### src/rtl/router_pkg.sv
// rtl/router_pkg.sv - shared types and constants for the router egress arbiter
package router_pkg;

    localparam int NUM_PORTS = 3;
    localparam logic [1:0] GRANT_NONE = 2'b11;
    localparam int HDR_LEN_MSB = 7;
    localparam int HDR_LEN_LSB = 2;
    localparam int CNT_W = 7;

    typedef enum logic [1:0] {
        ST_IDLE,
        ST_READ,
        ST_CAPTURE,
        ST_PRESENT
    } state_e;

    function automatic logic [1:0] next_port(input logic [1:0] p);
        return (p >= 2'd2) ? 2'd0 : p + 2'd1;
    endfunction

endpackage

### src/rtl/router_rr_picker.sv
// rtl/router_rr_picker.sv - picks the next FIFO to serve from the request vector
// Fixed priority 0>1>2 when ROUTER_EGRESS_FIXED_PRIO_EN is defined, round-robin otherwise.
module router_rr_picker
    import router_pkg::*;
(
    input  logic [NUM_PORTS-1:0] request,
    input  logic [1:0]           last_grant,
    output logic [1:0]           winner,
    output logic                 valid
);

`ifdef ROUTER_EGRESS_FIXED_PRIO_EN
    logic unused_last_grant;
    assign unused_last_grant = ^last_grant;

    always_comb begin
        winner = GRANT_NONE;
        valid  = 1'b0;
        for (int i = NUM_PORTS - 1; i >= 0; i--) begin
            if (request[i]) begin
                winner = 2'(i);
                valid  = 1'b1;
            end
        end
    end
`else
    always_comb begin
        logic [1:0] idx;
        winner = GRANT_NONE;
        valid  = 1'b0;
        idx    = next_port(last_grant);
        for (int i = 0; i < NUM_PORTS; i++) begin
            if (!valid && request[idx]) begin
                winner = idx;
                valid  = 1'b1;
            end
            idx = next_port(idx);
        end
    end
`endif

endmodule

### src/rtl/router_egress_arb.sv
// rtl/router_egress_arb.sv - drains whole packets from three FIFOs onto one egress port
// Arbitration is fixed priority when ROUTER_EGRESS_FIXED_PRIO_EN is defined.
module router_egress_arb
    import router_pkg::*;
#(
    parameter int TIMEOUT = 30
) (
    input  logic       clock,
    input  logic       reset,
    input  logic       fifo_empty_0,
    input  logic       fifo_empty_1,
    input  logic       fifo_empty_2,
    input  logic [7:0] data_out_0,
    input  logic [7:0] data_out_1,
    input  logic [7:0] data_out_2,
    output logic       read_enb_0,
    output logic       read_enb_1,
    output logic       read_enb_2,
    output logic [7:0] out_data,
    output logic       out_valid,
    input  logic       out_ready,
    output logic       out_sop,
    output logic       out_eop,
    output logic [1:0] grant,
    output logic       busy,
    output logic       soft_reset_0,
    output logic       soft_reset_1,
    output logic       soft_reset_2
);

    localparam int STALL_W = $clog2(TIMEOUT + 1);

    state_e             state_q, state_d;
    logic [1:0]         grant_q, grant_d;
    logic [1:0]         last_grant_q, last_grant_d;
    logic [CNT_W-1:0]   cnt_q, cnt_d;
    logic [STALL_W-1:0] stall_q, stall_d;
    logic [7:0]         out_data_q, out_data_d;
    logic               out_valid_q, out_valid_d;
    logic               sop_q, sop_d;
    logic               eop_q, eop_d;
    logic               first_q, first_d;

    logic [NUM_PORTS-1:0] request;
    logic [1:0]           pick_winner;
    logic                 pick_valid;
    logic [3:0]           grant_oh;
    logic [7:0]           data_sel;
    logic                 empty_sel;
    logic [2:0]           rd_vec;
    logic [2:0]           sr_vec;

    assign request  = ~{fifo_empty_2, fifo_empty_1, fifo_empty_0};
    assign grant_oh = 4'b0001 << grant_q;

    router_rr_picker u_picker (
        .request    (request),
        .last_grant (last_grant_q),
        .winner     (pick_winner),
        .valid      (pick_valid)
    );

    always_comb begin
        data_sel  = 8'h00;
        empty_sel = 1'b1;
        case (grant_q)
            2'd0: begin data_sel = data_out_0; empty_sel = fifo_empty_0; end
            2'd1: begin data_sel = data_out_1; empty_sel = fifo_empty_1; end
            2'd2: begin data_sel = data_out_2; empty_sel = fifo_empty_2; end
            default: ;
        endcase
    end

    always_comb begin
        state_d      = state_q;
        grant_d      = grant_q;
        last_grant_d = last_grant_q;
        cnt_d        = cnt_q;
        stall_d      = stall_q;
        out_data_d   = out_data_q;
        out_valid_d  = out_valid_q;
        sop_d        = sop_q;
        eop_d        = eop_q;
        first_d      = first_q;
        rd_vec       = 3'b000;
        sr_vec       = 3'b000;
        case (state_q)
            ST_IDLE: begin
                grant_d = GRANT_NONE;
                if (pick_valid) begin
                    grant_d      = pick_winner;
                    last_grant_d = pick_winner;
                    first_d      = 1'b1;
                    state_d      = ST_READ;
                end
            end
            ST_READ: begin
                if (!empty_sel) begin
                    rd_vec  = grant_oh[2:0];
                    state_d = ST_CAPTURE;
                end
            end
            ST_CAPTURE: begin
                out_data_d  = data_sel;
                out_valid_d = 1'b1;
                sop_d       = first_q;
                // Counter holds payload+parity still to send; parity is the byte seen at count 1.
                eop_d       = !first_q && (cnt_q == CNT_W'(1));
                if (first_q) begin
                    cnt_d = CNT_W'(data_sel[HDR_LEN_MSB:HDR_LEN_LSB]) + CNT_W'(1);
                end
                first_d = 1'b0;
                stall_d = '0;
                state_d = ST_PRESENT;
            end
            ST_PRESENT: begin
                if (out_ready) begin
                    out_valid_d = 1'b0;
                    sop_d       = 1'b0;
                    eop_d       = 1'b0;
                    stall_d     = '0;
                    if (!sop_q) begin
                        cnt_d = cnt_q - CNT_W'(1);
                    end
                    if (cnt_d == '0) begin
                        grant_d = GRANT_NONE;
                        state_d = ST_IDLE;
                    end else begin
                        state_d = ST_READ;
                    end
                end else if (stall_q == STALL_W'(TIMEOUT - 1)) begin
                    sr_vec      = grant_oh[2:0];
                    out_valid_d = 1'b0;
                    sop_d       = 1'b0;
                    eop_d       = 1'b0;
                    stall_d     = '0;
                    cnt_d       = '0;
                    grant_d     = GRANT_NONE;
                    state_d     = ST_IDLE;
                end else begin
                    stall_d = stall_q + STALL_W'(1);
                end
            end
            default: state_d = ST_IDLE;
        endcase
    end

    always_ff @(posedge clock or posedge reset) begin
        if (reset) begin
            state_q      <= ST_IDLE;
            grant_q      <= GRANT_NONE;
            last_grant_q <= 2'd2;
            cnt_q        <= '0;
            stall_q      <= '0;
            out_data_q   <= 8'h00;
            out_valid_q  <= 1'b0;
            sop_q        <= 1'b0;
            eop_q        <= 1'b0;
            first_q      <= 1'b0;
        end else begin
            state_q      <= state_d;
            grant_q      <= grant_d;
            last_grant_q <= last_grant_d;
            cnt_q        <= cnt_d;
            stall_q      <= stall_d;
            out_data_q   <= out_data_d;
            out_valid_q  <= out_valid_d;
            sop_q        <= sop_d;
            eop_q        <= eop_d;
            first_q      <= first_d;
        end
    end

    assign read_enb_0   = rd_vec[0];
    assign read_enb_1   = rd_vec[1];
    assign read_enb_2   = rd_vec[2];
    assign soft_reset_0 = sr_vec[0];
    assign soft_reset_1 = sr_vec[1];
    assign soft_reset_2 = sr_vec[2];
    assign out_data     = out_data_q;
    assign out_valid    = out_valid_q;
    assign out_sop      = sop_q;
    assign out_eop      = eop_q;
    assign grant        = grant_q;
    assign busy         = (state_q != ST_IDLE);

endmodule

### config.mk
export PLATFORM = ihp-sg13g2
export DESIGN_NAME = router_egress_arb
export DESIGN_NICKNAME = d
export VERILOG_FILES = /design/src/rtl/router_pkg.sv /design/src/rtl/router_rr_picker.sv /design/src/rtl/router_egress_arb.sv
export SDC_FILE = /design/constraint.sdc
export NUM_CORES = 1
export LEC_CHECK = 0
export ABC_CLOCK_PERIOD_IN_PS = 1100
export BUFFER_PORTS_ARGS = -buffer_cell sg13g2_buf_2
export CORE_MARGIN = 22
export CORE_UTILIZATION = 49
export DETAILED_ROUTE_END_ITERATION = 8
export GPL_TIMING_DRIVEN = 1
export PLACE_DENSITY = 0.77
export SLEW_MARGIN = 30
export SYNTH_ARGS = -nofsm -noshare
export SYNTH_HDL_FRONTEND = slang
export SYNTH_SLANG_ARGS = --single-unit
export TNS_END_PERCENT = 5
### constraint.sdc
create_clock -name clock -period 1.1 [get_ports clock]
set_input_delay 0.055 -clock clock [delete_from_list [all_inputs] [get_ports clock]]
set_output_delay 0.055 -clock clock [all_outputs]
set_load 0.01 [all_outputs]
==> results of run 1 <==
-- cells in the final DEF, fill, tap and decap left out, drive strengths merged --
master  instances
a21o            5
a21oi          16
a221oi          1
a22oi          10
and2            7
and3            2
and4            1
buf           100
dfrbpq         30
inv            15
mux2           10
nand2          13
nand2b          9
nand3           8
nand3b          3
nand4           4
nor2           24
nor2b          12
nor3           11
nor4            4
o21ai          22
or2             1
or3             3
or4             1
xnor2           2
xor2            5
-- per-layer routing --
| metal | vias to the layer above | part of all wire [%] |
|---|---|---|
| Metal1 | 1003 | - |
| Metal4 | 0 | 1.2 |
| Metal2 | 761 | 52 |
| Metal5 | - | 0 |
| Metal3 | 17 | 47 |
-- flip-flops by register name, summed over array words and instances, names as in the netlist --
signal        cells
first_q           1
last_grant_q      2
out_valid         1
state_q           2
out_sop           1
out_eop           1
cnt_q             7
stall_q           5
out_data          8
grant             2
-- report_power, final --
group,internal [uW],switching [uW]
logic,966,1040
clock network,304,260
registers,2120,240
-- synthesized netlist by cell type, drive strengths merged, types with 8 or more instances --
cell type	count	area, um2
a21oi	16	145
a22oi	10	108
buf	10	94.3
dfrbpq	30	1470
inv	13	70.8
mux2	10	181
nand2	13	94.3
nand2b	9	87.1
nand3	8	72.6
nor2	24	174
nor2b	12	109
nor3	11	99.8
o21ai	22	200
-- what timing repair did --
item,in CTS,in global routing
pin swaps,10,6
endpoints found under the setup margin,10,21
resized for setup,14,6
hold buffers,0,0
setup buffers,5,0
endpoints found under the hold margin,0,0
-- critical path, stage by stage (launching register included) --
cell and delay, ns:
dfrbpq_2 0.21, buf_8 0.08, mux2_1 0.15, mux2_1 0.12
or3_1 0.16, nor2_1 0.07, buf_2 0.10
-- cells by family after synthesis --
family | after synthesis | synth area share [%]
xor+xnor | 7 | 3.00
buf+inv | 23 | 4.87
compound gates | 54 | 15.7
mux | 10 | 5.35
simple gates | 103 | 27.7
flops | 30 | 43.4
-- worst paths after layout --
path / from / cells after the start / endpoint / slack (ns)
setup / recovery: grant[0] / 6 / read_enb_1 / -0.06
hold reg to reg: out_eop / 2 / out_eop / 0.30
min in group asynchronous: reset / 2 / last_grant_q[0] / 0.19
setup reg to reg: grant[0] / 7 / cnt_q[4] / -0.04
hold / removal: fifo_empty_1 / 3 / grant[0] / 0.10
max in group asynchronous: reset / 3 / out_data[6] / 0.59
-- metrics by stage --
stage / cells / hold WS, ns / power (uW) / setup TNS [ns] / setup slack, ns
floorplan: 227 / 0.201 / 3550 / 0 / 0.0446
global placement: 303 / 0.287 / 4180 / 0 / 0.0350
detailed placement: 303 / 0.290 / 4240 / -0.0588 / -0.0292
CTS: 319 / 0.0891 / 4920 / -0.389 / -0.0767
global route: 319 / 0.104 / 5230 / -1.09 / -0.147
finish: 319 / 0.101 / 4930 / -0.319 / -0.0563
-- layout make-up --
type | instances | area (um2) | share of cell area [%]
Multi-Input combinational cell | 174 | 1790 | 41.7
Inverter | 13 | 70.8 | 1.65
Clock buffer | 9 | 131 | 3.04
Timing Repair Buffer | 91 | 815 | 19.0
Sequential cell | 30 | 1480 | 34.4
Clock inverter | 2 | 10.9 | 0.253
==> results.py, run 1 <==
metrics = {
    "route": {
        "wl_metal3_mm": 3.34,
        "wl_metal4_um": 84,
        "num_vias": 1781,
        "drtIter0Drc": 71,
        "drt-pass1-iter-count": 4,
        "metal2Wirelength_mm": 3.73,
        "ant_nets": 0,
        "viasPerCell": 5.58,
        "wirelength_mm": 7.16,
        "wl_per_cell_um": 22.4,
        "route.detailed.drc": 0,
    },
    "yosys": {
        "ys_ff_latch": 30,
        "ys.flop_type": "dfrbpq_1",
        "syn-cell-area_um2": 3390,
        "synth_nets": 257,
        "yosysSeqAreaShare_pct": 43.4,
        "yosysUniqueCellTypes": 30,
        "syn-instance-count": 227,
        "syn_area_per_cell_um2": 14.9,
        "ys_warn_count": 1,
    },
    "floorplanning": {
        "die_x_um": 127,
        "io_pins": 50,
        "nWellTaps": 0,
        "die-area_um2": 16200,
        "core-area_um2": 6590,
        "rows": 21,
        "die_h_um": 127,
        "start_util_pct": 51.4,
    },
    "clock_network": {
        "cts_buffers": 9,
        "cts.sink_count": 30,
        "cts_root_buffer": "buf_4",
        "htreeDepth": 3,
        "cts_buffer_depth": 2,
        "cts_tree": "built",
        "clock_latency_ns": 0.22,
        "path_clk_slew_ns": 0.04,
    },
    "layout": {
        "fill_cells": 326,
        "area_growth_syn_to_layout_pct": 26.8,
        "post-route-util_pct": 65.2,
        "diodes": 0,
        "finish.instance_area_um2": 4300,
        "drive_above_1_share_pct": 25.7,
        "nNetsFinal": 349,
    },
    "global_routing": {
        "overflow": 0,
        "grt_util_all_layers_pct": 6.35,
        "grt_antenna_before_repair": 0,
        "grt_start_max_net_pins": 9,
        "busiest_layer": "Metal2",
        "gr-usage-metal4_pct": 0,
        "grt_pass1_vias": 1871,
        "grt_pass1_wl_mm": 11.3,
        "use_metal3_pct": 10.7,
        "metal2_usage_pct": 15.3,
    },
    "sta": {
        "fmax_mhz": 865,
        "drv_fanout": 0,
        "tightest_slew_ns": 0.246,
        "worst_clock_skew_ns": 0.00613,
        "max_slew_margin_pct": 90.2,
        "hold_viol": 0,
        "final_max_slew_viol_count": 0,
        "fin_crit_ns": 1.16,
        "setup_violations": 10,
        "rsz0062_at_grt": "true",
        "period_share_pct": 105,
        "fin_ws_ns": -0.0563,
    },
    "power": {
        "p_per_area_nw_per_um2": 1150,
        "ir_drop_uv": 10700,
        "power.leakage_uw": 0.172,
    },
    "job": {
        "max_cap_violations": 0,
    },
    "run_status": {
        "violations": "negative setup slack",
        "outcome": "finished with violations",
    },
    "worst_setup_path": {
        "crit_fanout": 4,
        "critical_path_class": "reg -> out",
        "cp.arrival_ns": 1.10,
        "critPathLaunchType": "flop",
        "end_kind": "output port",
        "required_ns": 1.04,
    },
    "placed_design": {
        "place.gp.congestion": 0.582,
        "hpwl_mm": 5.76,
        "port_buffers": 49,
        "place_area_um2": 4030,
    },
    "min_path": {
        "hold_class": "in -> reg",
    },
}
(Power assumes the default switching activity.)
==> run 2, diff against run 1 <==
--- a/config.mk
+++ b/config.mk
@@ -12,6 +12,7 @@
 export DETAILED_ROUTE_END_ITERATION = 8
 export GPL_TIMING_DRIVEN = 1
 export PLACE_DENSITY = 0.77
+export SETUP_SLACK_MARGIN = 0.5
 export SLEW_MARGIN = 30
 export SYNTH_ARGS = -nofsm -noshare
 export SYNTH_HDL_FRONTEND = slang
==> results.py, run 2 (synthesized netlist as in run 1, its figures left out) <==
metrics = {
    "run_status": {
        "outcome": "finished with violations",
        "violations": "negative setup slack",
    },
    "floorplanning": {
        "core-area_um2": 6590,
        "io_pins": 50,
        "rows": 21,
        "die_x_um": 127,
        "start_util_pct": 51.4,
        "die-area_um2": 16200,
        "die_h_um": 127,
        "nWellTaps": 0,
    },
    "global_routing": {
        "overflow": 0,
        "grt_util_all_layers_pct": 6.62,
        "grt_antenna_before_repair": 0,
        "grt_pass1_wl_mm": 11.6,
        "grt_pass1_vias": 1923,
        "grt_start_max_net_pins": 9,
    },
    "layout": {
        "diodes": 0,
        "nNetsFinal": 356,
        "multi_input_area_um2": 1840,
        "finalNonFillerCells": 331,
        "layout_commonest_cell": "buf_2",
        "area_growth_syn_to_layout_pct": 35.0,
        "fill_cells": 324,
        "most-common-layout-cells": "buf_2 (59), buf_1 (34), nor2_1 (23)",
        "post-route-util_pct": 69.4,
        "finish.instance_area_um2": 4570,
        "drive_above_1_share_pct": 32.3,
        "largest_register_ffs": 8,
        "seq_area_um2": 1490,
    },
    "worst_setup_path": {
        "crit_fanout": 8,
        "cp.arrival_ns": 1.32,
        "crit_family": "simple AND/OR/NAND/NOR gates",
        "crit_slowest_cell": "nor4_2",
        "slowest_delay_ns": 0.21,
        "crit_chain": "buf_2 > buf_8 > mux2_1 > a22oi_1 > nor4_2 > nand4_1 > nand3_1",
        "critPathLaunchType": "flop",
        "end_kind": "flop",
        "required_ns": 1.20,
        "ff2ff_setup_slack_ns": -0.11,
        "critical_path_class": "reg -> reg",
        "critPathBufInv": 2,
    },
    "placed_design": {
        "dp.cells": 306,
        "place.gp.congestion": 0.590,
        "place_area_um2": 4080,
        "port_buffers": 49,
        "hpwl_mm": 5.76,
        "post-place-ws_ns": 0.00917,
    },
    "route": {
        "drtIter0Drc": 57,
        "num_vias": 1865,
        "ant_nets": 0,
        "wl_per_cell_um": 22.9,
        "viasPerCell": 5.63,
        "wirelength_mm": 7.57,
        "route.detailed.drc": 0,
        "drt-pass1-iter-count": 4,
    },
    "sta": {
        "tightest_slew_ns": 0.231,
        "rsz0062_at_grt": "true",
        "drv_fanout": 0,
        "final_max_slew_viol_count": 0,
        "period_share_pct": 110,
        "hold_viol": 0,
        "setup_violations": 12,
        "max_slew_margin_pct": 90.8,
        "fin_ws_ns": -0.113,
        "fmax_mhz": 825,
        "finalSetupTns_ns": -0.562,
        "worst_clock_skew_ns": 0.00600,
        "fin_crit_ns": 1.21,
    },
    "min_path": {
        "hold_class": "in -> reg",
    },
    "clock_network": {
        "htreeDepth": 3,
        "path_clk_slew_ns": 0.04,
        "cts.sink_count": 30,
        "cts_buffer_depth": 2,
        "clock_latency_ns": 0.22,
        "cts_tree": "built",
        "cts_root_buffer": "buf_4",
        "cts_buffers": 9,
        "ctsHoldBuffers": 0,
    },
    "power": {
        "p_int_uw": 3660,
        "pwr-share-clk_pct": 11.8,
        "p_per_area_nw_per_um2": 1160,
        "p_seq_share_pct": 44.5,
        "sw_frac_of_total_pct": 31.2,
        "combPwrFrac_pct": 43.7,
        "ir_drop_uv": 16600,
        "power.leakage_uw": 0.157,
        "switchingPower_uw": 1650,
    },
    "job": {
        "max_cap_violations": 0,
    },
}
## run 2: changes by cell type in the layout (fill, tap and decap cells not counted), sizes merged
cell / before / now
buf: 100 / 112
## run 2: power groups by stage
stage | sequential (uW) | clock [uW] | combinational, uW
finish | 2360 | 628 | 2320
global route | 2400 | 698 | 2540
CTS | 2350 | 646 | 2220
detailed placement | 2360 | 0 | 1910
global placement | 2350 | 0 | 1880
floorplan | 2340 | 0 | 1220
## run 2: worst paths after layout
| path | cells after the start | to | startpoint |
|---|---|---|---|
| setup / recovery | 7 | cnt_q[5] | grant[0] |
| hold / removal | 3 | grant[0] | fifo_empty_1 |
| max in group asynchronous | 3 | out_data[7] | reset |
| setup reg to reg | 7 | cnt_q[5] | grant[0] |
| min in group asynchronous | 2 | out_data[1] | reset |
| hold reg to reg | 2 | out_data[7] | out_data[7] |
## run 2: final cells by class
class	count	area share, %
clock buffers	14	3.65
clock inverters	2	0.238
multi-input cells	174	40.2
flip-flops and latches	30	32.5
repair buffers	98	21.3
inverters	13	2.14
## run 2: timing repair
| item | CTS | global route |
|---|---|---|
| setup buffers | 7 | 2 |
| pin swaps | 14 | 8 |
| gates resized for setup | 36 | 14 |
| setup endpoints to repair | 40 | 44 |
## run 2: stage by stage
step / hold slack, ns / total power (uW)
floorplan: 0.201 / 3560
global placement: 0.287 / 4230
detailed placement: 0.298 / 4270
CTS: 0.0928 / 5210
global route: 0.108 / 5640
finish: 0.102 / 5310
## run 2: routing by layer
metal	track usage, %	wire [um]	part of all wire (%)
Metal5	0	7	0.092
Metal2	16.6	4010	53
Metal4	0	147	1.9
Metal3	10.6	3400	45
## run 2: worst min-delay path, delay by kind of cell
kind | cells | cell delay [ns]
AO/OA/AOI/OAI | 2 | 0.15
buffers and inverters | 1 | 0.08
==> run 3, diff against run 2 <==
--- a/config.mk
+++ b/config.mk
@@ -7,11 +7,12 @@
 export LEC_CHECK = 0
 export ABC_CLOCK_PERIOD_IN_PS = 1100
 export BUFFER_PORTS_ARGS = -buffer_cell sg13g2_buf_2
+export CELL_PAD_IN_SITES_DETAIL_PLACEMENT = 2
+export CELL_PAD_IN_SITES_GLOBAL_PLACEMENT = 2
 export CORE_MARGIN = 22
-export CORE_UTILIZATION = 49
+export CORE_UTILIZATION = 31
 export DETAILED_ROUTE_END_ITERATION = 8
-export GPL_TIMING_DRIVEN = 1
-export PLACE_DENSITY = 0.77
+export PLACE_DENSITY_LB_ADDON = 0.1
 export SETUP_SLACK_MARGIN = 0.5
 export SLEW_MARGIN = 30
 export SYNTH_ARGS = -nofsm -noshare
==> results.py, run 3 (synthesized netlist as in run 1, its figures left out) <==
metrics = {
    "sta": {
        "rsz0062_at_grt": "true",
        "max_slew_margin_pct": 91.7,
        "drv_fanout": 0,
        "period_share_pct": 107,
        "fin_crit_ns": 1.18,
        "hold_viol": 0,
        "setup_violations": 9,
        "final_max_slew_viol_count": 0,
        "fin_ws_ns": -0.0805,
        "worst_clock_skew_ns": 0.00897,
        "whs_ns": 0.100,
        "fmax_mhz": 847,
        "tightest_slew_ns": 0.207,
    },
    "global_routing": {
        "grt_pass1_vias": 2142,
        "overflow": 0,
        "grt_start_max_net_pins": 9,
        "grt_antenna_before_repair": 0,
        "grt_util_all_layers_pct": 5.91,
        "grt_pass1_wl_mm": 14.4,
    },
    "clock_network": {
        "htreeDepth": 3,
        "cts_tree": "built",
        "cts.sink_count": 30,
        "ctsHoldBuffers": 0,
        "cts_root_buffer": "buf_4",
        "cts_buffers": 9,
        "clock_latency_ns": 0.23,
        "cts_buffer_depth": 2,
        "path_clk_slew_ns": 0.04,
    },
    "power": {
        "p_per_area_nw_per_um2": 1160,
        "power.leakage_uw": 0.391,
        "ir_drop_uv": 11000,
    },
    "worst_setup_path": {
        "crit_top_cell": "mux2_1",
        "crit_slowest_cell": "dfrbpq_2",
        "slowest_delay_ns": 0.20,
        "crit_chain": "buf_8 > mux2_1 > mux2_1 > or3_1 > nor2_1 > buf_2",
        "cp.arrival_ns": 1.13,
        "crit_fanout": 4,
        "critPathLaunchType": "flop",
        "critical_path_class": "reg -> out",
        "required_ns": 1.04,
        "end_kind": "output port",
    },
    "min_path": {
        "hold_class": "in -> reg",
    },
    "floorplanning": {
        "io_pins": 50,
        "die_h_um": 149,
        "start_util_pct": 31.9,
        "die_x_um": 149,
        "die-area_um2": 22100,
        "rows": 27,
        "nWellTaps": 0,
        "core-area_um2": 10600,
    },
    "route": {
        "drtIter0Drc": 84,
        "ant_nets": 0,
        "wirelength_mm": 9.11,
        "route.detailed.drc": 0,
        "viasPerCell": 5.63,
        "wl_per_cell_um": 27.2,
        "drt-pass1-iter-count": 4,
        "num_vias": 1886,
    },
    "layout": {
        "diodes": 0,
        "nNetsFinal": 360,
        "drive_above_1_share_pct": 35.2,
        "most-common-layout-cells": "buf_2 (59), buf_1 (35), o21ai_1 (22)",
        "finish.instance_area_um2": 4690,
        "largest_register_ffs": 8,
        "finalNonFillerCells": 335,
        "area_growth_syn_to_layout_pct": 38.4,
        "layout_commonest_cell": "buf_2",
    },
    "run_status": {
        "violations": "negative setup slack",
        "outcome": "finished with violations",
    },
    "placed_design": {
        "port_buffers": 49,
        "place.gp.congestion": 0.582,
        "hpwl_mm": 7.25,
        "dp.cells": 311,
        "place_area_um2": 4150,
    },
    "job": {
        "max_cap_violations": 0,
    },
}
==> run 3: cell count changes in the layout (fill, tap and decap cells not counted), moves of 3 or more <==
cell	change
buf_8	+3
nor2_2	+4
dfrbpq_1	-5
dfrbpq_2	+5
nor2_1	-4
==> run 3: power by group <==
group	switching, uW	internal, uW	total, uW
Clock	284	355	639
Combinational	1200	1210	2410
Sequential	250	2150	2400
==> run 3: routing by layer <==
layer   routed length, um  vias to the layer above  track usage (%)
Metal1                  -                     1030                -
Metal2               4860                      847             14.1
Metal3               4190                        9             9.98
Metal4                 65                        0           0.0848
Metal5                  0                        -                0
==> run 3: stage by stage <==
| step | setup slack [ns] | setup TNS (ns) | util, % | total power (uW) |
|---|---|---|---|---|
| after floorplan | 0.0652 | 0 | - | 3560 |
| after global placement | 0.00969 | 0 | 39.1 | 4340 |
| after detailed placement | -0.0964 | -0.231 | 39.1 | 4400 |
| after CTS | -0.105 | -0.675 | 42.7 | 5270 |
| after global routing | -0.197 | -1.73 | 44.1 | 5830 |
| final | -0.0805 | -0.432 | 44.1 | 5450 |
==> run 3: worst max-delay path, delay by kind of cell, from the launching register on <==
family,cells,cell delay [ns]
muxes,2,0.28
and+or+nand+nor,2,0.26
DFF,1,0.20
buffers and inverters,2,0.17
==> run 3: cell type report <==
type | count | area [um2]
fillers | 720 | 5940
multi-input cells | 174 | 1850
flip-flops and latches | 30 | 1500
inverters | 13 | 87.1
repair buffers | 102 | 1080
clock inverters | 2 | 10.9
clock buffers | 14 | 167
==> run 3: final timing paths <==
check | start | to | slack [ns] | cells past startpoint
max | grant[0] | read_enb_2 | -0.08 | 6
min | fifo_empty_1 | grant[0] | 0.10 | 3
max reg2reg | grant[0] | cnt_q[4] | -0.06 | 7
min reg2reg | out_eop | out_eop | 0.30 | 2
max in group asynchronous | reset | last_grant_q[1] | 0.64 | 4
min in group asynchronous | reset | out_data[1] | 0.20 | 2
==> run 3: what timing repair did <==
| action | CTS | global route |
|---|---|---|
| setup buffers | 8 | 0 |
| hold endpoints to repair | 0 | 0 |
| gates resized for setup | 34 | 23 |
| setup endpoints to repair | 40 | 47 |
| pin swaps | 25 | 9 |
